`src/rtl/divider_ratio_ctrl_if.sv`:
```
// Request/response bundle between divide-ratio requesters and the ratio controller.
// The master side issues requests; the slave (controller) side drives the divider ratio.
interface divider_ratio_ctrl_if #(
  parameter int NREQ  = 4,
  parameter int WIDTH = 8
);
  localparam int IDXW = (NREQ > 1) ? $clog2(NREQ) : 1;

  logic [NREQ-1:0]       req_valid;
  logic [NREQ*WIDTH-1:0] req_div;
  logic [NREQ-1:0]       req_ready;
  logic [NREQ-1:0]       done;
  logic [WIDTH-1:0]      divide_out;
  logic                  busy;
  logic [IDXW-1:0]       grant_idx;

  modport master (
    output req_valid, req_div,
    input  req_ready, done, divide_out, busy, grant_idx
  );

  modport slave (
    input  req_valid, req_div,
    output req_ready, done, divide_out, busy, grant_idx
  );
endinterface

```
`src/rtl/divider_ratio_ctrl.sv`:
```
// Round-robin owner of the clock divider ratio: ramps divide_out toward the granted
// target in bounded steps, waiting after each step for the divider to settle.
module divider_ratio_ctrl #(
  parameter int NREQ         = 4,
  parameter int WIDTH        = 8,
  parameter int MAX_STEP     = 4,
  parameter int SETTLE_EXTRA = 2,
  parameter int RESET_DIV    = 0
) (
  input  logic                 clk,
  input  logic                 rst_n,
  divider_ratio_ctrl_if.slave  bus
);
  localparam int IDXW = (NREQ > 1) ? $clog2(NREQ) : 1;
  localparam int CW   = WIDTH + 2;

  localparam logic [WIDTH-1:0] RESET_VAL   = WIDTH'(RESET_DIV);
  localparam logic [WIDTH-1:0] STEP_W      = WIDTH'(MAX_STEP);
  localparam logic [31:0]      STEP_U      = 32'(MAX_STEP);
  localparam logic [CW-1:0]    SETTLE_BIAS = CW'(2 + SETTLE_EXTRA);
  localparam logic [IDXW:0]    NREQ_E      = (IDXW+1)'(NREQ);

  typedef enum logic [1:0] {
    S_IDLE,
    S_STEP,
    S_SETTLE,
    S_DONE
  } state_t;

  state_t            r_state;
  logic [WIDTH-1:0]  r_tgt;
  logic [WIDTH-1:0]  r_div;
  logic [CW-1:0]     r_cnt;
  logic [IDXW-1:0]   r_rr_ptr;
  logic [IDXW-1:0]   r_grant_idx;
  logic [NREQ-1:0]   r_req_ready;
  logic [NREQ-1:0]   r_done;
  logic              r_busy;

  state_t            w_state_next;
  logic [WIDTH-1:0]  w_tgt_next;
  logic [WIDTH-1:0]  w_div_next;
  logic [CW-1:0]     w_cnt_next;
  logic [IDXW-1:0]   w_rr_next;
  logic [IDXW-1:0]   w_grant_next;
  logic [NREQ-1:0]   w_ready_next;
  logic [NREQ-1:0]   w_done_next;
  logic              w_busy_next;

  // Requests rotated so that position 0 is the requester rr_ptr points at.
  logic [IDXW-1:0]   w_rot_idx [NREQ];
  logic [NREQ-1:0]   w_rot_req;
  logic              w_found;
  logic [IDXW-1:0]   w_grant;
  logic [IDXW-1:0]   w_rr_after;
  logic [WIDTH-1:0]  w_req_tgt;

  genvar gi;
  generate
    for (gi = 0; gi < NREQ; gi++) begin : g_rot
      logic [IDXW:0] w_sum;
      assign w_sum          = {1'b0, r_rr_ptr} + (IDXW+1)'(gi);
      assign w_rot_idx[gi]  = (w_sum >= NREQ_E) ? IDXW'(w_sum - NREQ_E) : IDXW'(w_sum);
      assign w_rot_req[gi]  = bus.req_valid[w_rot_idx[gi]];
    end
  endgenerate

  always_comb begin
    w_found = 1'b0;
    w_grant = '0;
    for (int k = NREQ - 1; k >= 0; k--) begin
      if (w_rot_req[k]) begin
        w_found = 1'b1;
        w_grant = w_rot_idx[k];
      end
    end
  end

  assign w_rr_after = (w_grant == IDXW'(NREQ - 1)) ? '0 : w_grant + IDXW'(1);
  assign w_req_tgt  = bus.req_div[w_grant*WIDTH +: WIDTH];

  // Step toward the target; a full step is only taken when the remaining distance
  // exceeds MAX_STEP, so the add/subtract can never leave the valid ratio range.
  logic             w_up;
  logic [WIDTH-1:0] w_diff;
  logic             w_big;
  logic [WIDTH-1:0] w_step;
  logic [CW-1:0]    w_settle;

  assign w_up     = (r_tgt > r_div);
  assign w_diff   = w_up ? (r_tgt - r_div) : (r_div - r_tgt);
  assign w_big    = (32'(w_diff) > STEP_U);
  assign w_step   = !w_big ? r_tgt : (w_up ? (r_div + STEP_W) : (r_div - STEP_W));
  assign w_settle = CW'(r_div) + CW'(w_step) + SETTLE_BIAS;

  always_comb begin
    w_state_next = r_state;
    w_tgt_next   = r_tgt;
    w_div_next   = r_div;
    w_cnt_next   = r_cnt;
    w_rr_next    = r_rr_ptr;
    w_grant_next = r_grant_idx;
    w_ready_next = '0;
    case (r_state)
      S_IDLE: begin
        if (w_found) begin
          w_tgt_next   = w_req_tgt;
          w_grant_next = w_grant;
          w_rr_next    = w_rr_after;
          w_ready_next = NREQ'(1) << w_grant;
          w_state_next = (w_req_tgt == r_div) ? S_DONE : S_STEP;
        end
      end
      S_STEP: begin
        w_div_next   = w_step;
        w_cnt_next   = w_settle;
        w_state_next = S_SETTLE;
      end
      S_SETTLE: begin
        if (r_cnt == '0) begin
          w_state_next = (r_div == r_tgt) ? S_DONE : S_STEP;
        end else begin
          w_cnt_next = r_cnt - CW'(1);
        end
      end
      S_DONE: begin
        w_state_next = S_IDLE;
      end
      default: begin
        w_state_next = S_IDLE;
      end
    endcase
    w_done_next = (w_state_next == S_DONE) ? (NREQ'(1) << w_grant_next) : '0;
    w_busy_next = (w_state_next != S_IDLE);
  end

  always_ff @(posedge clk) begin
    if (!rst_n) begin
      r_state     <= S_IDLE;
      r_tgt       <= '0;
      r_div       <= RESET_VAL;
      r_cnt       <= '0;
      r_rr_ptr    <= '0;
      r_grant_idx <= '0;
      r_req_ready <= '0;
      r_done      <= '0;
      r_busy      <= 1'b0;
    end else begin
      r_state     <= w_state_next;
      r_tgt       <= w_tgt_next;
      r_div       <= w_div_next;
      r_cnt       <= w_cnt_next;
      r_rr_ptr    <= w_rr_next;
      r_grant_idx <= w_grant_next;
      r_req_ready <= w_ready_next;
      r_done      <= w_done_next;
      r_busy      <= w_busy_next;
    end
  end

  assign bus.req_ready  = r_req_ready;
  assign bus.done       = r_done;
  assign bus.divide_out = r_div;
  assign bus.busy       = r_busy;
  assign bus.grant_idx  = r_grant_idx;

  a_ready_onehot: assert property (@(posedge clk) $onehot0(r_req_ready));
  a_done_onehot:  assert property (@(posedge clk) $onehot0(r_done));
  a_busy_state:   assert property (@(posedge clk) r_busy == (r_state != S_IDLE));
endmodule

```
`src/flat_wrapper.sv`:
```
// flat-port wrapper written by rule: the top's interface ports become plain ports
module divider_ratio_ctrl_flat 
#(
  parameter int NREQ         = 4,
  parameter int WIDTH        = 8,
  parameter int MAX_STEP     = 4,
  parameter int SETTLE_EXTRA = 2,
  parameter int RESET_DIV    = 0
)
  (clk, rst_n, bus_req_valid, bus_req_div, bus_req_ready, bus_done, bus_divide_out, bus_busy, bus_grant_idx);
  divider_ratio_ctrl_if #(.NREQ(NREQ), .WIDTH(WIDTH)) bus_i ();
  input  logic clk;
  input  logic rst_n;
  input wire logic [$bits(bus_i.req_valid)-1:0] bus_req_valid;
  input wire logic [$bits(bus_i.req_div)-1:0] bus_req_div;
  output wire logic [$bits(bus_i.req_ready)-1:0] bus_req_ready;
  output wire logic [$bits(bus_i.done)-1:0] bus_done;
  output wire logic [$bits(bus_i.divide_out)-1:0] bus_divide_out;
  output wire logic [$bits(bus_i.busy)-1:0] bus_busy;
  output wire logic [$bits(bus_i.grant_idx)-1:0] bus_grant_idx;
  assign bus_i.req_valid = bus_req_valid;
  assign bus_i.req_div = bus_req_div;
  assign bus_req_ready = bus_i.req_ready;
  assign bus_done = bus_i.done;
  assign bus_divide_out = bus_i.divide_out;
  assign bus_busy = bus_i.busy;
  assign bus_grant_idx = bus_i.grant_idx;
  divider_ratio_ctrl #(.NREQ(NREQ), .WIDTH(WIDTH), .MAX_STEP(MAX_STEP), .SETTLE_EXTRA(SETTLE_EXTRA), .RESET_DIV(RESET_DIV)) u_core (.clk(clk), .rst_n(rst_n), .bus(bus_i));
endmodule
```
`config.mk`:
```
export PLATFORM = ihp-sg13g2
export DESIGN_NAME = divider_ratio_ctrl_flat
export DESIGN_NICKNAME = d
export VERILOG_FILES = /design/src/rtl/divider_ratio_ctrl_if.sv /design/src/rtl/divider_ratio_ctrl.sv /design/src/flat_wrapper.sv
export SDC_FILE = /design/constraint.sdc
export NUM_CORES = 1
export LEC_CHECK = 0
export BUFFER_PORTS_ARGS = -buffer_cell sg13g2_buf_4
export CAP_MARGIN = 25
export CORE_AREA = 24 24 157 160
export CTS_CLUSTER_DIAMETER = 60
export DETAILED_ROUTE_END_ITERATION = 7
export DIE_AREA = 0 0 181 184
export HOLD_SLACK_MARGIN = 0.03
export SLEW_MARGIN = 20
export SYNTH_ARGS = -nofsm -noshare
export SYNTH_HDL_FRONTEND = slang
export SYNTH_SLANG_ARGS = --single-unit
```
`constraint.sdc`:
```
create_clock -name clk -period 3.31 [get_ports clk]
set_input_delay 0.331 -clock clk [delete_from_list [all_inputs] [get_ports clk]]
set_output_delay 0.331 -clock clk [all_outputs]
set_load 0.02 [all_outputs]
```
Word-level counts from Yosys, hierarchy flattened
Index checks and enable logic that the tools add are counted.

$add $sub $neg: 15. Magnitude comparators: 10. Equality and inequality tests: 8. Shift operators: 3. Mux-type cells: 33. Reduce and logical (&&, ||, !) cells: 8.

Operators with widths (count): 32-bit by 6-bit indexed part select with 8-bit output (1); 2-bit 2-to-1 mux (15); 8-bit 2-to-1 mux (3); 10-bit case mux with 2 select lines (1); 8-bit == test (2); 8-bit subtractor (2); 2-bit by 3-bit < comparator with 1-bit output (second input constant) (4); 10-bit by 3-bit adder with 10-bit output (second input constant) (1); 10-bit zero test (1); 10-bit 2-to-1 mux (1); 10-bit by 1-bit subtractor with 10-bit output (second input constant) (1); 8-bit by 8-bit adder with 9-bit output (1); 3-bit greater-or-equal comparator (second input constant) (3); 8-bit by 3-bit adder with 8-bit output (second input constant) (1); 1-bit binary-select mux with 2-bit select (4); 2-bit == test (second input constant) (4); 8-bit by 3-bit > comparator with 1-bit output (second input constant) (1); 8-bit > comparator (1); 1-bit 2-to-1 mux (8); 2-bit case mux with 4 select lines (1); 1-bit by 2-bit << shifter with 4-bit output (first input constant) (2); 2-bit by 1-bit subtractor with 2-bit output (second input constant) (4); 8-bit by 3-bit subtractor with 8-bit output (second input constant) (1); 2-bit by 2-bit adder with 3-bit output (second input constant) (2); other kinds (9) (12).

Flip-flop bits (word level): 41.

Depth between registers and ports, before layout
Gate-level depths: netlist of run 1.

Depth after elaboration: 16. Depth in mapped cells: 18. Gate-level depth less buffers: 12.

Worst setup path after synthesis of run 1
Ideal clock, no wire load.

Path type: register to register. From: register u_core.r_div[6], in the netlist u_core.bus.divide_out[6]. To: register u_core.r_cnt[8]. Library setup time: 128 ps. Arrival: 2183 ps. Required time: 3182 ps. Setup slack: 999 ps. Cell stages (with the launch flop): 17. Buffers on the path: 5. Path through: dfrbpq_1 > buf_16 > xnor2_1 > and4_1 > buf_2 > and3_1 > nor2_2 > buf_8 > mux2_1 > and4_1 > and4_1 > buf_8 > buf_16 > mux2_2 > nand4_1 > xor2_1 > o21ai_1.

Longest elaborated chain between the ends: 7. Elaborated cells on any way between the ends: 12. Classes of those cells: add/sub: 6; order compare: 2; mux: 4.

Ends and longest elaborated chain: from (decl) (line divider_ratio_ctrl.sv:32) `logic [WIDTH-1:0] r_div;`; from (signal assigned) (line divider_ratio_ctrl.sv:151) `r_div <= w_div_next;`; 8-bit subtractor / 8-bit > comparator (equally long branches) (line divider_ratio_ctrl.sv:91, divider_ratio_ctrl.sv:90); 8-bit 2-to-1 mux (line divider_ratio_ctrl.sv:91) `assign w_diff = w_up ? (r_tgt - r_div) : (r_div - r_tgt);`; 8-bit by 3-bit > comparator with 1-bit output (line divider_ratio_ctrl.sv:92) `assign w_big = (32'(w_diff) > STEP_U);`; 8-bit 2-to-1 mux (line divider_ratio_ctrl.sv:93) `assign w_step = !w_big ? r_tgt : (w_up ? (r_div + STEP_W) : (r_div - STEP_W));`; 8-bit by 8-bit adder with 9-bit output (*) (line divider_ratio_ctrl.sv:94) `assign w_settle = CW'(r_div) + CW'(w_step) + SETTLE_BIAS;`; 10-bit by 3-bit adder with 10-bit output (*) (line divider_ratio_ctrl.sv:94); 10-bit case mux with 2 select lines (*) (line divider_ratio_ctrl.sv:104) `case (r_state)`; to (signal assigned) (line divider_ratio_ctrl.sv:152) `r_cnt <= w_cnt_next;`; to (decl) (line divider_ratio_ctrl.sv:33) `logic [CW-1:0] r_cnt;`.

Mark *: on every way between the ends. The rest lies on a longest branch, timed or not. A chain may end at the register's enable or synchronous reset.

Worst setup path in the final report of run 1
From: register u_core.r_div[4], in the netlist u_core.bus.divide_out[4]. To: register u_core.r_cnt[7].

The elaborated chain is that of the path after synthesis.

==> metrics.md, run 1 <==
| Metric | Value |
|---|---|
| Status | `finished clean` |
| Cell row count | `35` |
| TritonCTS clock tree | `done` |
| Area overhead of the layout relative to synthesis | `15.5%` |
| First-pass iteration count of the detailed router | `5` |
| Share of cells above drive strength 1 | `11.8%` |
| Post-route antenna net violation count | `0` |
| Data required time of the critical path | `about 3.4 ns` |
| Metal4 Wirelength | `748 um` |
| Critical path capture point type | `flop` |
| Clk pin slew, worst setup/hold paths | `~0.050 ns` |
| CTS H-tree depth | `3` |
| Starting density of the core | `roughly 39%` |
| Fraction of post-synthesis cell area in the top cell type by area | `about 30%` |
| Top post-synthesis cells by area | `sg13g2_dfrbpq_1 (29%), sg13g2_nor2_1 (7.1%), sg13g2_o21ai_1 (5.3%)` |
| Netlist Area Pre-Place | `around 6900 um2` |
| Reg2Reg Setup Slack | `between 0.5 and 0.6 ns` |
| Detailed-route wire length per cell | `~25 um` |
| Clk_skew | `between 0.01 and 0.015 ns` |
| Max-slew violation total from the final report | `0` |
| Maximum number of pins on one net before global-route repair | `9` |
| Setup bufs post-CTS | `0` |
| Antenna violations before repair | `0` |
| Final nets | `~640` |
| Metal3 wire length | `approximately 6800 um` |
| Metal2 Wirelength | `between 7000 and 8000 um` |
| Wire length of the first global-routing pass | `24300 um` |
| Last weighted congestion value of the routability-driven placer | `between 0.5 and 0.6` |
| Clock net sink count | `41` |
| Most frequent standard cell in the layout excluding fill and tap cells | `sg13g2_nor2_1` |
| Full die area | `approximately 33000 um2` |
| Portion of the clock cycle consumed by the worst path in the final layout | `~83%` |
| Max Cap Viol | `0` |
| CTS Buf Count | `9` |
| Kind of launch point of the worst setup path | `flop` |
| Class of the tightest hold or removal check | `reg2reg` |
| Vias in the first global route | `between 3000 and 4000` |
| Number of diodes | `0` |
| Post-placement worst setup slack | `roughly 0.63 ns` |
| Hold violation total from the final report | `0` |
| Average vias per placed instance | `between 6 and 7` |
| Via count | `approximately 3800` |
| Detailed router's first-iteration violation count | `310` |
| Highest ir drop seen on vdd | `a little over 4000 uV` |
| Top achievable clock speed | `365 MHz` |
| Final setup slack of the worst path | `0.571 ns` |
| Number of max-fanout violations in the final report | `0` |
| Synth Area per Inst | `approximately 14 um2` |
| Setup repair after global routing missed its margin | `no` |
| Static leakage power | `around 640 nW` |
| Insertion delay to the later sink of the worst-skew pair | `0.23 ns` |
| Gr usage total | `about 6.3%` |
| Overall die height | `~180 um` |
| Peak fanout along the critical path | `8` |
| Syn Inst Count | `504` |
| Power density over the cells | `between 300 and 400 nW/um2` |
| Number of warning messages in the yosys log | `1` |
| Arrival time of data at the critical path endpoint | `around 2.8 ns` |
| Final setup violating endpoints | `0` |
| Part of the Yosys area used for sequential elements | `29.2%` |
| Final routed wirelength across all metal layers | `15400 um` |
| Aggregate negative setup slack | `0 ns` |
| Setup CP Type | `reg2reg` |
| Post-cts hold buffer count | `0` |
| Top library cells by usage in the layout, fill and taps aside | `sg13g2_nor2_1 (67), sg13g2_buf_4 (65), sg13g2_dfrbpq_1 (41), sg13g2_tiehi (41), sg13g2_o21ai_1 (40)` |
| Port buffer count | `56` |
| FF+latch count, synth | `41` |
| Transition time of the tightest slew-check pin | `approximately 0.5 ns` |
| Die width | `181 um` |
| Count of different cell masters after synthesis | `34` |
| Core ar. | `17600 um2` |
| Clock root buffer | `sg13g2_buf_4` |
| Maximum clock path buffer count | `2` |
| Smallest hold slack | `0.319 ns` |
| Leading area contributor after synthesis | `sg13g2_dfrbpq_1` |
| Placed wire-length estimate | `~13000 um` |
| Max-slew headroom at the worst pin | `79.7%` |
| Post-CTS resize count | `0` |
| GR Overflow Total | `0` |
| Final worst path period need | `2.74 ns` |
| Count of boundary I/O pins | `57` |
| DRC violations left | `0` |
| Tap cell instance count | `0` |
## layout make-up
class,count,area [um2]
tie,41,298
clock inverter,7,38.1
clock buffer,9,131
fill,1094,9650
timing repair buffer,88,1050
inverter,14,76.2
multi-input combinational,408,4350
sequential,41,2010
## layer usage
| layer | GRT usage [%] | vias up | share of wire [%] |
|---|---|---|---|
| Metal5 | 0 | - | 0.31 |
| Metal2 | 16.2 | 1705 | 51 |
| Metal4 | 0.0815 | 7 | 4.9 |
| Metal3 | 9.63 | 153 | 44 |
| Metal1 | - | 1949 | - |
## logic make-up (layout without fill, tap and decap cells)
group | after synthesis | in the layout | share of synthesized area, %
AND/OR/NAND/NOR | 231 | 231 | 29.3
other | 1 | 41 | 0.106
AO/OA/AOI/OAI | 114 | 114 | 16.7
multiplexers | 27 | 27 | 9.56
XOR/XNOR | 36 | 36 | 7.60
buffers and inverters | 54 | 118 | 7.45
flip-flops | 41 | 41 | 29.2
## path summary, 6_finish.rpt
check,startpoint,end,depth (start not counted)
hold / removal,u_core.r_tgt[0]$_SDFFE_PN0P_,u_core.bus.divide_out[0]$_SDFFE_PN0P_,2
setup reg to reg,u_core.bus.divide_out[4]$_SDFFE_PN0P_,u_core.r_cnt[7]$_SDFFE_PN0P_,13
hold reg to reg,u_core.r_tgt[0]$_SDFFE_PN0P_,u_core.bus.divide_out[0]$_SDFFE_PN0P_,2
setup / recovery,u_core.bus.divide_out[4]$_SDFFE_PN0P_,u_core.r_cnt[7]$_SDFFE_PN0P_,13
## critical path, stage by stage (launching register included)
cell	delay (ns)
sg13g2_dfrbpq_1	0.27
sg13g2_xnor2_1	0.27
sg13g2_and4_1	0.26
sg13g2_nand3_1	0.25
sg13g2_nand4_1	0.11
sg13g2_o21ai_1	0.08
sg13g2_a22oi_1	0.11
sg13g2_xor2_1	0.18
sg13g2_and4_1	0.28
sg13g2_buf_1	0.22
sg13g2_mux2_2	0.18
sg13g2_nand3_1	0.15
sg13g2_xor2_1	0.14
sg13g2_o21ai_1	0.09
## report_power, final
| group | switching [W] | internal, W | total, W |
|---|---|---|---|
| registers | 0.0000681 | 0.000816 | 0.000885 |
| clock network | 0.000123 | 0.000106 | 0.000230 |
| logic | 0.00109 | 0.000898 | 0.00199 |
## stage by stage
step           cells  util [%]  cell area [um2]  power (W)
4_1_cts          608      45.1             7940    0.00309
2_1_floorplan    544         -             7160    0.00260
6_report         608      45.1             7940    0.00310
3_5_place_dp     592      44.2             7770    0.00285
3_3_place_gp     592      44.2             7770    0.00282
5_1_grt          608      45.1             7940    0.00333
## state kept, by name, summed over array words and instances, names as in the netlist
register / count
u_core.bus.grant_idx: 2
u_core.r_cnt: 10
u_core.r_rr_ptr: 2
u_core.bus.divide_out: 8
u_core.r_tgt: 8
u_core.bus.done: 4
u_core.bus.busy: 1
u_core.bus.req_ready: 4
u_core.r_state: 2
## synth_stat cells (all sizes together)
| cell type | number |
|---|---|
| a221oi | 7 |
| nor3 | 20 |
| or3 | 3 |
| nor2b | 33 |
| a21o | 11 |
| nand3 | 16 |
| mux4 | 8 |
| nor2 | 68 |
| and4 | 7 |
| and2 | 14 |
| nand2 | 24 |
| nor4 | 5 |
| a22oi | 18 |
| and3 | 3 |
| mux2 | 19 |
| or2 | 6 |
| nand2b | 26 |
| dfrbpq | 41 |
| a21oi | 38 |
| nand4 | 6 |
| o21ai | 40 |
| xor2 | 13 |
| tiehi | 1 |
| inv | 14 |
| xnor2 | 23 |
| buf | 40 |
No activity file was read; power rests on OpenSTA's default activity.
==> run 2: changes to the inputs <==
ABC_AREA = 1   (was not set)
CORE_AREA = 24 24 151 154   (was 24 24 157 160)
DIE_AREA = 0 0 175 178   (was 0 0 181 184)
clock period = 2.4 ns   (was 3.31 ns; I/O delays follow)
==> metrics.md, run 2 <==
| Metric | Value |
|---|---|
| Reg2reg end | `u_core.r_cnt[9]$_SDFFE_PN0P_` |
| Leading area contributor after synthesis | `sg13g2_dfrbpq_1` |
| Hold Path Stages | `3` |
| Placed wire-length estimate | `~13000 um` |
| Vias in the first global route | `slightly above 4000` |
| Count of boundary I/O pins | `57` |
| Netlist Area Pre-Place | `between 6000 and 7000 um2` |
| GR Overflow Total | `0` |
| Synth Area per Inst | `roughly 12 um2` |
| Part of the Yosys area used for sequential elements | `31.7%` |
| Kind of launch point of the worst setup path | `flop` |
| Setup repair after global routing missed its margin | `yes` |
| Final setup slack of the worst path | `-0.243 ns` |
| Detailed router's first-iteration violation count | `~200` |
| Top achievable clock speed | `approximately 380 MHz` |
| Cell row count | `33` |
| CTS H-tree depth | `3` |
| Top library cells by usage in the layout, fill and taps aside | `sg13g2_buf_1 (148), sg13g2_nand2_1 (78), sg13g2_inv_1 (76)` |
| Violations in the final reports | `negative setup slack` |
| Worst-case hold path end point | `u_core.bus.divide_out[0]$_SDFFE_PN0P_` |
| Hold path startpoint | `rst_n` |
| Number of diodes | `0` |
| Largest register by flop count | `u_core.r_cnt` |
| Number of warning messages in the yosys log | `1` |
| Hold violation total from the final report | `0` |
| Smallest hold slack | `about 0.19 ns` |
| Share of cells above drive strength 1 | `a little over a fifth` |
| Most frequent cell after synthesis | `sg13g2_nand2_1` |
| CTS Buf Count | `9` |
| Critical path capture point type | `flop` |
| Last weighted congestion value of the routability-driven placer | `0.544` |
| Die width | `about 180 um` |
| Count of different cell masters after synthesis | `31` |
| Slowest stage cell on the critical path | `sg13g2_dfrbpq_2` |
| Max-slew headroom at the worst pin | `between 80 and 90%` |
| Top post-synthesis cells by area | `sg13g2_dfrbpq_1 (32%), sg13g2_nand2_1 (12%), sg13g2_a21oi_1 (9.2%)` |
| Max Cap Viol | `0` |
| Slowest Stage Delay on Critical Path | `between 0.2 and 0.25 ns` |
| Maximum clock path buffer count | `2` |
| Reg2Reg Setup Slack | `-0.24 ns` |
| Status | `finished with violations` |
| Average vias per placed instance | `between 5 and 6` |
| Worst reg-to-reg path cell count | `32` |
| Overall die height | `about 180 um` |
| Clock net sink count | `41` |
| Metal2 Wirelength | `between 7000 and 8000 um` |
| Post-cts hold buffer count | `0` |
| Final worst path period need | `around 2.6 ns` |
| Data required time of the critical path | `~2.5 ns` |
| Metal3 wire length | `approximately 7000 um` |
| Via count | `around 4200` |
| Fraction of post-synthesis cell area in the top cell type by area | `31.7%` |
| Arrival time of data at the critical path endpoint | `~2.8 ns` |
| TritonCTS clock tree | `done` |
| Final routed wirelength across all metal layers | `around 16000 um` |
| Launch point of the worst reg-to-reg path | `u_core.bus.divide_out[5]$_SDFFE_PN0P_` |
| Most frequent standard cell in the layout excluding fill and tap cells | `sg13g2_buf_1` |
| Final nets | `840` |
| Insertion delay to the later sink of the worst-skew pair | `approximately 0.23 ns` |
| Core ar. | `about 16000 um2` |
| Transition time of the tightest slew-check pin | `between 0.3 and 0.4 ns` |
| Area overhead of the layout relative to synthesis | `41.0%` |
| Family with the most delay on the worst path | `simple AND/OR/NAND/NOR gates` |
| Utilization after layout | `a little under three fifths` |
| First-pass iteration count of the detailed router | `4` |
| Placed insts | `between 700 and 800` |
| Portion of the clock cycle consumed by the worst path in the final layout | `110%` |
| Post-placement worst setup slack | `-0.303 ns` |
| Post-route antenna net violation count | `0` |
| Tap cell instance count | `0` |
| Max-slew violation total from the final report | `0` |
| Starting density of the core | `around two fifths` |
| Number of logic stages on the critical path including buffering | `32` |
| Non-filler cells in the finished layout | `807` |
| Predominant post-synthesis flop cell | `sg13g2_dfrbpq_1` |
| Port buffer count | `56` |
| Metal4 Wirelength | `around 550 um` |
| DRC violations left | `0` |
| Class of the tightest hold or removal check | `in2reg` |
| Maximum number of pins on one net before global-route repair | `9` |
| Clk pin slew, worst setup/hold paths | `around 0.050 ns` |
| FF+latch count, synth | `41` |
| Number of flip-flops under the largest register name | `10` |
| Crit-path most repeated cell | `sg13g2_nand2_2` |
| Gr usage total | `about 6.7%` |
| Buffer and inverter count on the worst path | `6` |
| Antenna violations before repair | `0` |
| Final setup violating endpoints | `7` |
| Wire length of the first global-routing pass | `24700 um` |
| Setup CP Type | `reg2reg` |
| Detailed-route wire length per cell | `19.3 um` |
| Syn Inst Count | `around 550` |
| Full die area | `roughly 31000 um2` |
| Clock root buffer | `sg13g2_buf_4` |
| Most frequent cells after synthesis | `sg13g2_nand2_1 (107), sg13g2_inv_1 (74), sg13g2_a21oi_1 (64), sg13g2_nor2_1 (60), sg13g2_o21ai_1 (57)` |
| Peak fanout along the critical path | `6` |
| Clk_skew | `approximately 0.0062 ns` |
| Top layer reached by signal wires | `Metal4` |
| Number of max-fanout violations in the final report | `0` |
## run 2: cells by family (layout without fill, tap and decap cells)
kind of cell	Yosys count	after routing	share of synthesized area (%)
xor+xnor	20	20	4.58
other cells	1	41	0.115
buf+inv	95	316	10.9
flops	41	41	31.7
simple gates	259	259	33.6
compound gates	130	130	19.1
## run 2: what timing repair did
action	CTS	global route
setup buffers	18	24
hold endpoints to repair	0	0
setup endpoints to repair	10	14
pin swaps	14	35
gates resized for setup	28	48
## run 2: worst max path at each step
stage                                                from                           end  slack [ns]
floorplan           u_core.bus.divide_out[5]$_SDFFE_PN0P_  u_core.r_cnt[9]$_SDFFE_PN0P_       -0.14
global placement    u_core.bus.divide_out[1]$_SDFFE_PN0P_  u_core.r_cnt[9]$_SDFFE_PN0P_       -0.20
detailed placement           u_core.r_tgt[7]$_SDFFE_PN0P_  u_core.r_cnt[9]$_SDFFE_PN0P_       -0.30
CTS                 u_core.bus.divide_out[5]$_SDFFE_PN0P_  u_core.r_cnt[9]$_SDFFE_PN0P_       -0.24
global route        u_core.bus.divide_out[5]$_SDFFE_PN0P_  u_core.r_cnt[9]$_SDFFE_PN0P_       -0.52
finish              u_core.bus.divide_out[5]$_SDFFE_PN0P_  u_core.r_cnt[9]$_SDFFE_PN0P_       -0.24
## run 2: metrics by stage
step           cell area [um2]  TNS [ns]
2_1_floorplan             6640    -0.391
3_3_place_gp              8180    -0.917
3_5_place_dp              8180     -1.53
4_1_cts                   8570     -1.17
5_1_grt                   8930     -3.43
6_report                  8930     -1.33
## run 2: routing by layer
layer | global-route usage, % | vias to the layer above
Metal3 | 11.3 | 94
Metal2 | 16.2 | 1808
Metal1 | - | 2258
Metal5 | 0 | -
Metal4 | 0 | 0
## run 2: final cells by class
type	count	area [um2]
fillers	936	6880
tie cells	41	298
clock buffers	9	131
multi-input cells	409	3810
inverters	77	470
clock inverters	7	38.1
repair buffers	223	2160
flip-flops and latches	41	2020
## run 2: worst reg2reg max path: cells and delay by family, from the launching register on
family	cells	stage delay [ns]
and+or+nand+nor	25	1.79
AOI/OAI and AO/OA	1	0.05
buffers and inverters	6	0.46
DFF	1	0.22
Power of run 2 is left out: the tool's default activity adds up to more than one toggle a clock period on the data nets, which glitch-free logic cannot reach.
==> run 3: changes to the inputs <==
PLACE_DENSITY_LB_ADDON = 0.1   (was not set)
==> metrics.md, run 3 (same netlist as run 2, synthesis figures left out) <==
| Metric | Value |
|---|---|
| Status | `finished with violations` |
| Violations in the final reports | `negative setup slack` |
| Data required time of the critical path | `2.51 ns` |
| Number of flip-flops under the largest register name | `10` |
| Hold Path Stages | `3` |
| Max Cap Viol | `0` |
| Final-layout fill cell count | `about 960` |
| Final setup slack of the worst path | `-0.353 ns` |
| Hold path startpoint | `rst_n` |
| Slowest Stage Delay on Critical Path | `between 0.2 and 0.25 ns` |
| Antenna violations before repair | `0` |
| Post-route antenna net violation count | `0` |
| Via count | `4270` |
| Slowest stage cell on the critical path | `sg13g2_dfrbpq_2` |
| Kind of launch point of the worst setup path | `flop` |
| Class of the tightest hold or removal check | `in2reg` |
| Final nets | `871` |
| TritonCTS clock tree | `done` |
| Buffer and inverter count on the worst path | `9` |
| Reg2Reg Setup Slack | `-0.35 ns` |
| Worst-case hold path end point | `u_core.r_cnt[6]$_SDFFE_PN0P_` |
| Smallest hold slack | `between 0.15 and 0.2 ns` |
| Gr usage total | `7.24%` |
| Max-slew violation total from the final report | `0` |
| Clock root buffer | `sg13g2_buf_4` |
| Count of boundary I/O pins | `between 50 and 60` |
| Clk_skew | `between 0.008 and 0.009 ns` |
| Placed insts | `between 700 and 800` |
| Worst reg-to-reg path cell count | `29` |
| CTS H-tree depth | `3` |
| Hold violation total from the final report | `0` |
| Peak fanout along the critical path | `6` |
| Number of max-fanout violations in the final report | `0` |
| Maximum clock path buffer count | `2` |
| Tap cell instance count | `0` |
| Portion of the clock cycle consumed by the worst path in the final layout | `115%` |
| Average vias per placed instance | `just over 5` |
| Last weighted congestion value of the routability-driven placer | `between 0.5 and 0.6` |
| Placed wire-length estimate | `13200 um` |
| Utilization after layout | `between 50% and 60%` |
| Die width | `175 um` |
| Vias in the first global route | `4318` |
| Full die area | `31200 um2` |
| Insertion delay to the later sink of the worst-skew pair | `around 0.24 ns` |
| First-pass iteration count of the detailed router | `5` |
| GRT Metal3 Usage | `12.0%` |
| Final routed wirelength across all metal layers | `between 15000 and 20000 um` |
| Area overhead of the layout relative to synthesis | `44.6%` |
| Final setup violating endpoints | `7` |
| Clock net sink count | `41` |
| Top achievable clock speed | `363 MHz` |
| Clk pin slew, worst setup/hold paths | `~0.050 ns` |
| Detailed-route wire length per cell | `between 15 and 20 um` |
| Metal2 capacity usage during global routing | `between 10% and 20%` |
| Top Usage Layer GRT | `Metal2` |
| Family with the most delay on the worst path | `simple AND/OR/NAND/NOR gates` |
| Number of diodes | `0` |
| DRC violations left | `0` |
| Largest register by flop count | `u_core.r_cnt` |
| Max-slew headroom at the worst pin | `between 80% and 90%` |
| Share of cells above drive strength 1 | `22.1%` |
| Overall die height | `roughly 180 um` |
| Top library cells by usage in the layout, fill and taps aside | `sg13g2_buf_1 (176), sg13g2_nand2_1 (80), sg13g2_inv_1 (74)` |
| Aggregate negative setup slack | `-1.93 ns` |
| CTS Buf Count | `9` |
| Port buffer count | `56` |
| Detailed router's first-iteration violation count | `approximately 200` |
| Core ar. | `15800 um2` |
| Setup repair after global routing missed its margin | `yes` |
| Non-filler cells in the finished layout | `about 840` |
| Setup CP Type | `reg2reg` |
| Metal4 Track Usage GR | `less than 1%` |
| Most frequent standard cell in the layout excluding fill and tap cells | `sg13g2_buf_1` |
| Reg2reg end | `u_core.r_cnt[3]$_SDFFE_PN0P_` |
| Cell row count | `33` |
| Wire length of the first global-routing pass | `26200 um` |
| Transition time of the tightest slew-check pin | `around 0.38 ns` |
| Critical path capture point type | `flop` |
| GR Overflow Total | `0` |
| Final worst path period need | `approximately 2.8 ns` |
| Starting density of the core | `about two fifths` |
| Arrival time of data at the critical path endpoint | `~2.9 ns` |
| Launch point of the worst reg-to-reg path | `u_core.bus.divide_out[5]$_SDFFE_PN0P_` |
| Maximum number of pins on one net before global-route repair | `9` |
[run 3: cell types whose count changed in the layout (fill, tap and decap cells not counted), moves of 4 or more]
cell,change
sg13g2_nor2_1,-6
sg13g2_a21oi_2,+4
sg13g2_buf_1,+28
sg13g2_nor2_2,+6
sg13g2_a21oi_1,-4
[run 3: final cells by class]
class,count,area (um2),area share (%)
Multi-Input combinational cell,409,3840,42.0
Timing Repair Buffer,254,2360,25.8
Sequential cell,41,2030,22.1
Inverter,77,463,5.05
Tie cell,41,298,3.25
Clock buffer,9,131,1.43
Clock inverter,7,38.1,0.416
[run 3: per-stage QoR]
stage | setup WS, ns | cell area [um2]
2_1_floorplan | -0.143 | 6640
3_3_place_gp | -0.192 | 8230
3_5_place_dp | -0.355 | 8230
4_1_cts | -0.243 | 9000
5_1_grt | -0.568 | 9160
6_report | -0.353 | 9160
[run 3: per-layer routing]
layer | vias to the layer above | wire, um
Metal5 | - | 0
Metal4 | 0 | 593
Metal3 | 100 | 7470
Metal2 | 1845 | 8610
Metal1 | 2325 | -
[run 3: repair_timing]
item,CTS,global route
pin swaps,23,28
hold buffers,0,0
setup buffers,65,15
resized for setup,46,39
endpoints found under the setup margin,11,19
hold endpoints to repair,0,0
[run 3: worst max path at each step]
stage | startpoint | end | slack, ns | depth (start not counted)
2_1_floorplan | u_core.bus.divide_out[5]$_SDFFE_PN0P_ | u_core.r_cnt[9]$_SDFFE_PN0P_ | -0.14 | 29
3_3_place_gp | u_core.bus.divide_out[5]$_SDFFE_PN0P_ | u_core.r_cnt[9]$_SDFFE_PN0P_ | -0.19 | 30
3_5_place_dp | u_core.r_tgt[7]$_SDFFE_PN0P_ | u_core.r_cnt[9]$_SDFFE_PN0P_ | -0.35 | 29
4_1_cts | u_core.bus.divide_out[3]$_SDFFE_PN0P_ | u_core.r_cnt[9]$_SDFFE_PN0P_ | -0.24 | 27
5_1_grt | u_core.bus.divide_out[5]$_SDFFE_PN0P_ | u_core.r_cnt[7]$_SDFFE_PN0P_ | -0.57 | 28
6_report | u_core.bus.divide_out[5]$_SDFFE_PN0P_ | u_core.r_cnt[3]$_SDFFE_PN0P_ | -0.35 | 29
[run 3: worst min-delay path, delay by kind of cell]
kind / cells / cell delay [ns]
buffers and inverters: 1 / 0.07
AO/OA/AOI/OAI: 2 / 0.07
Power of run 3 is left out for the same reason.
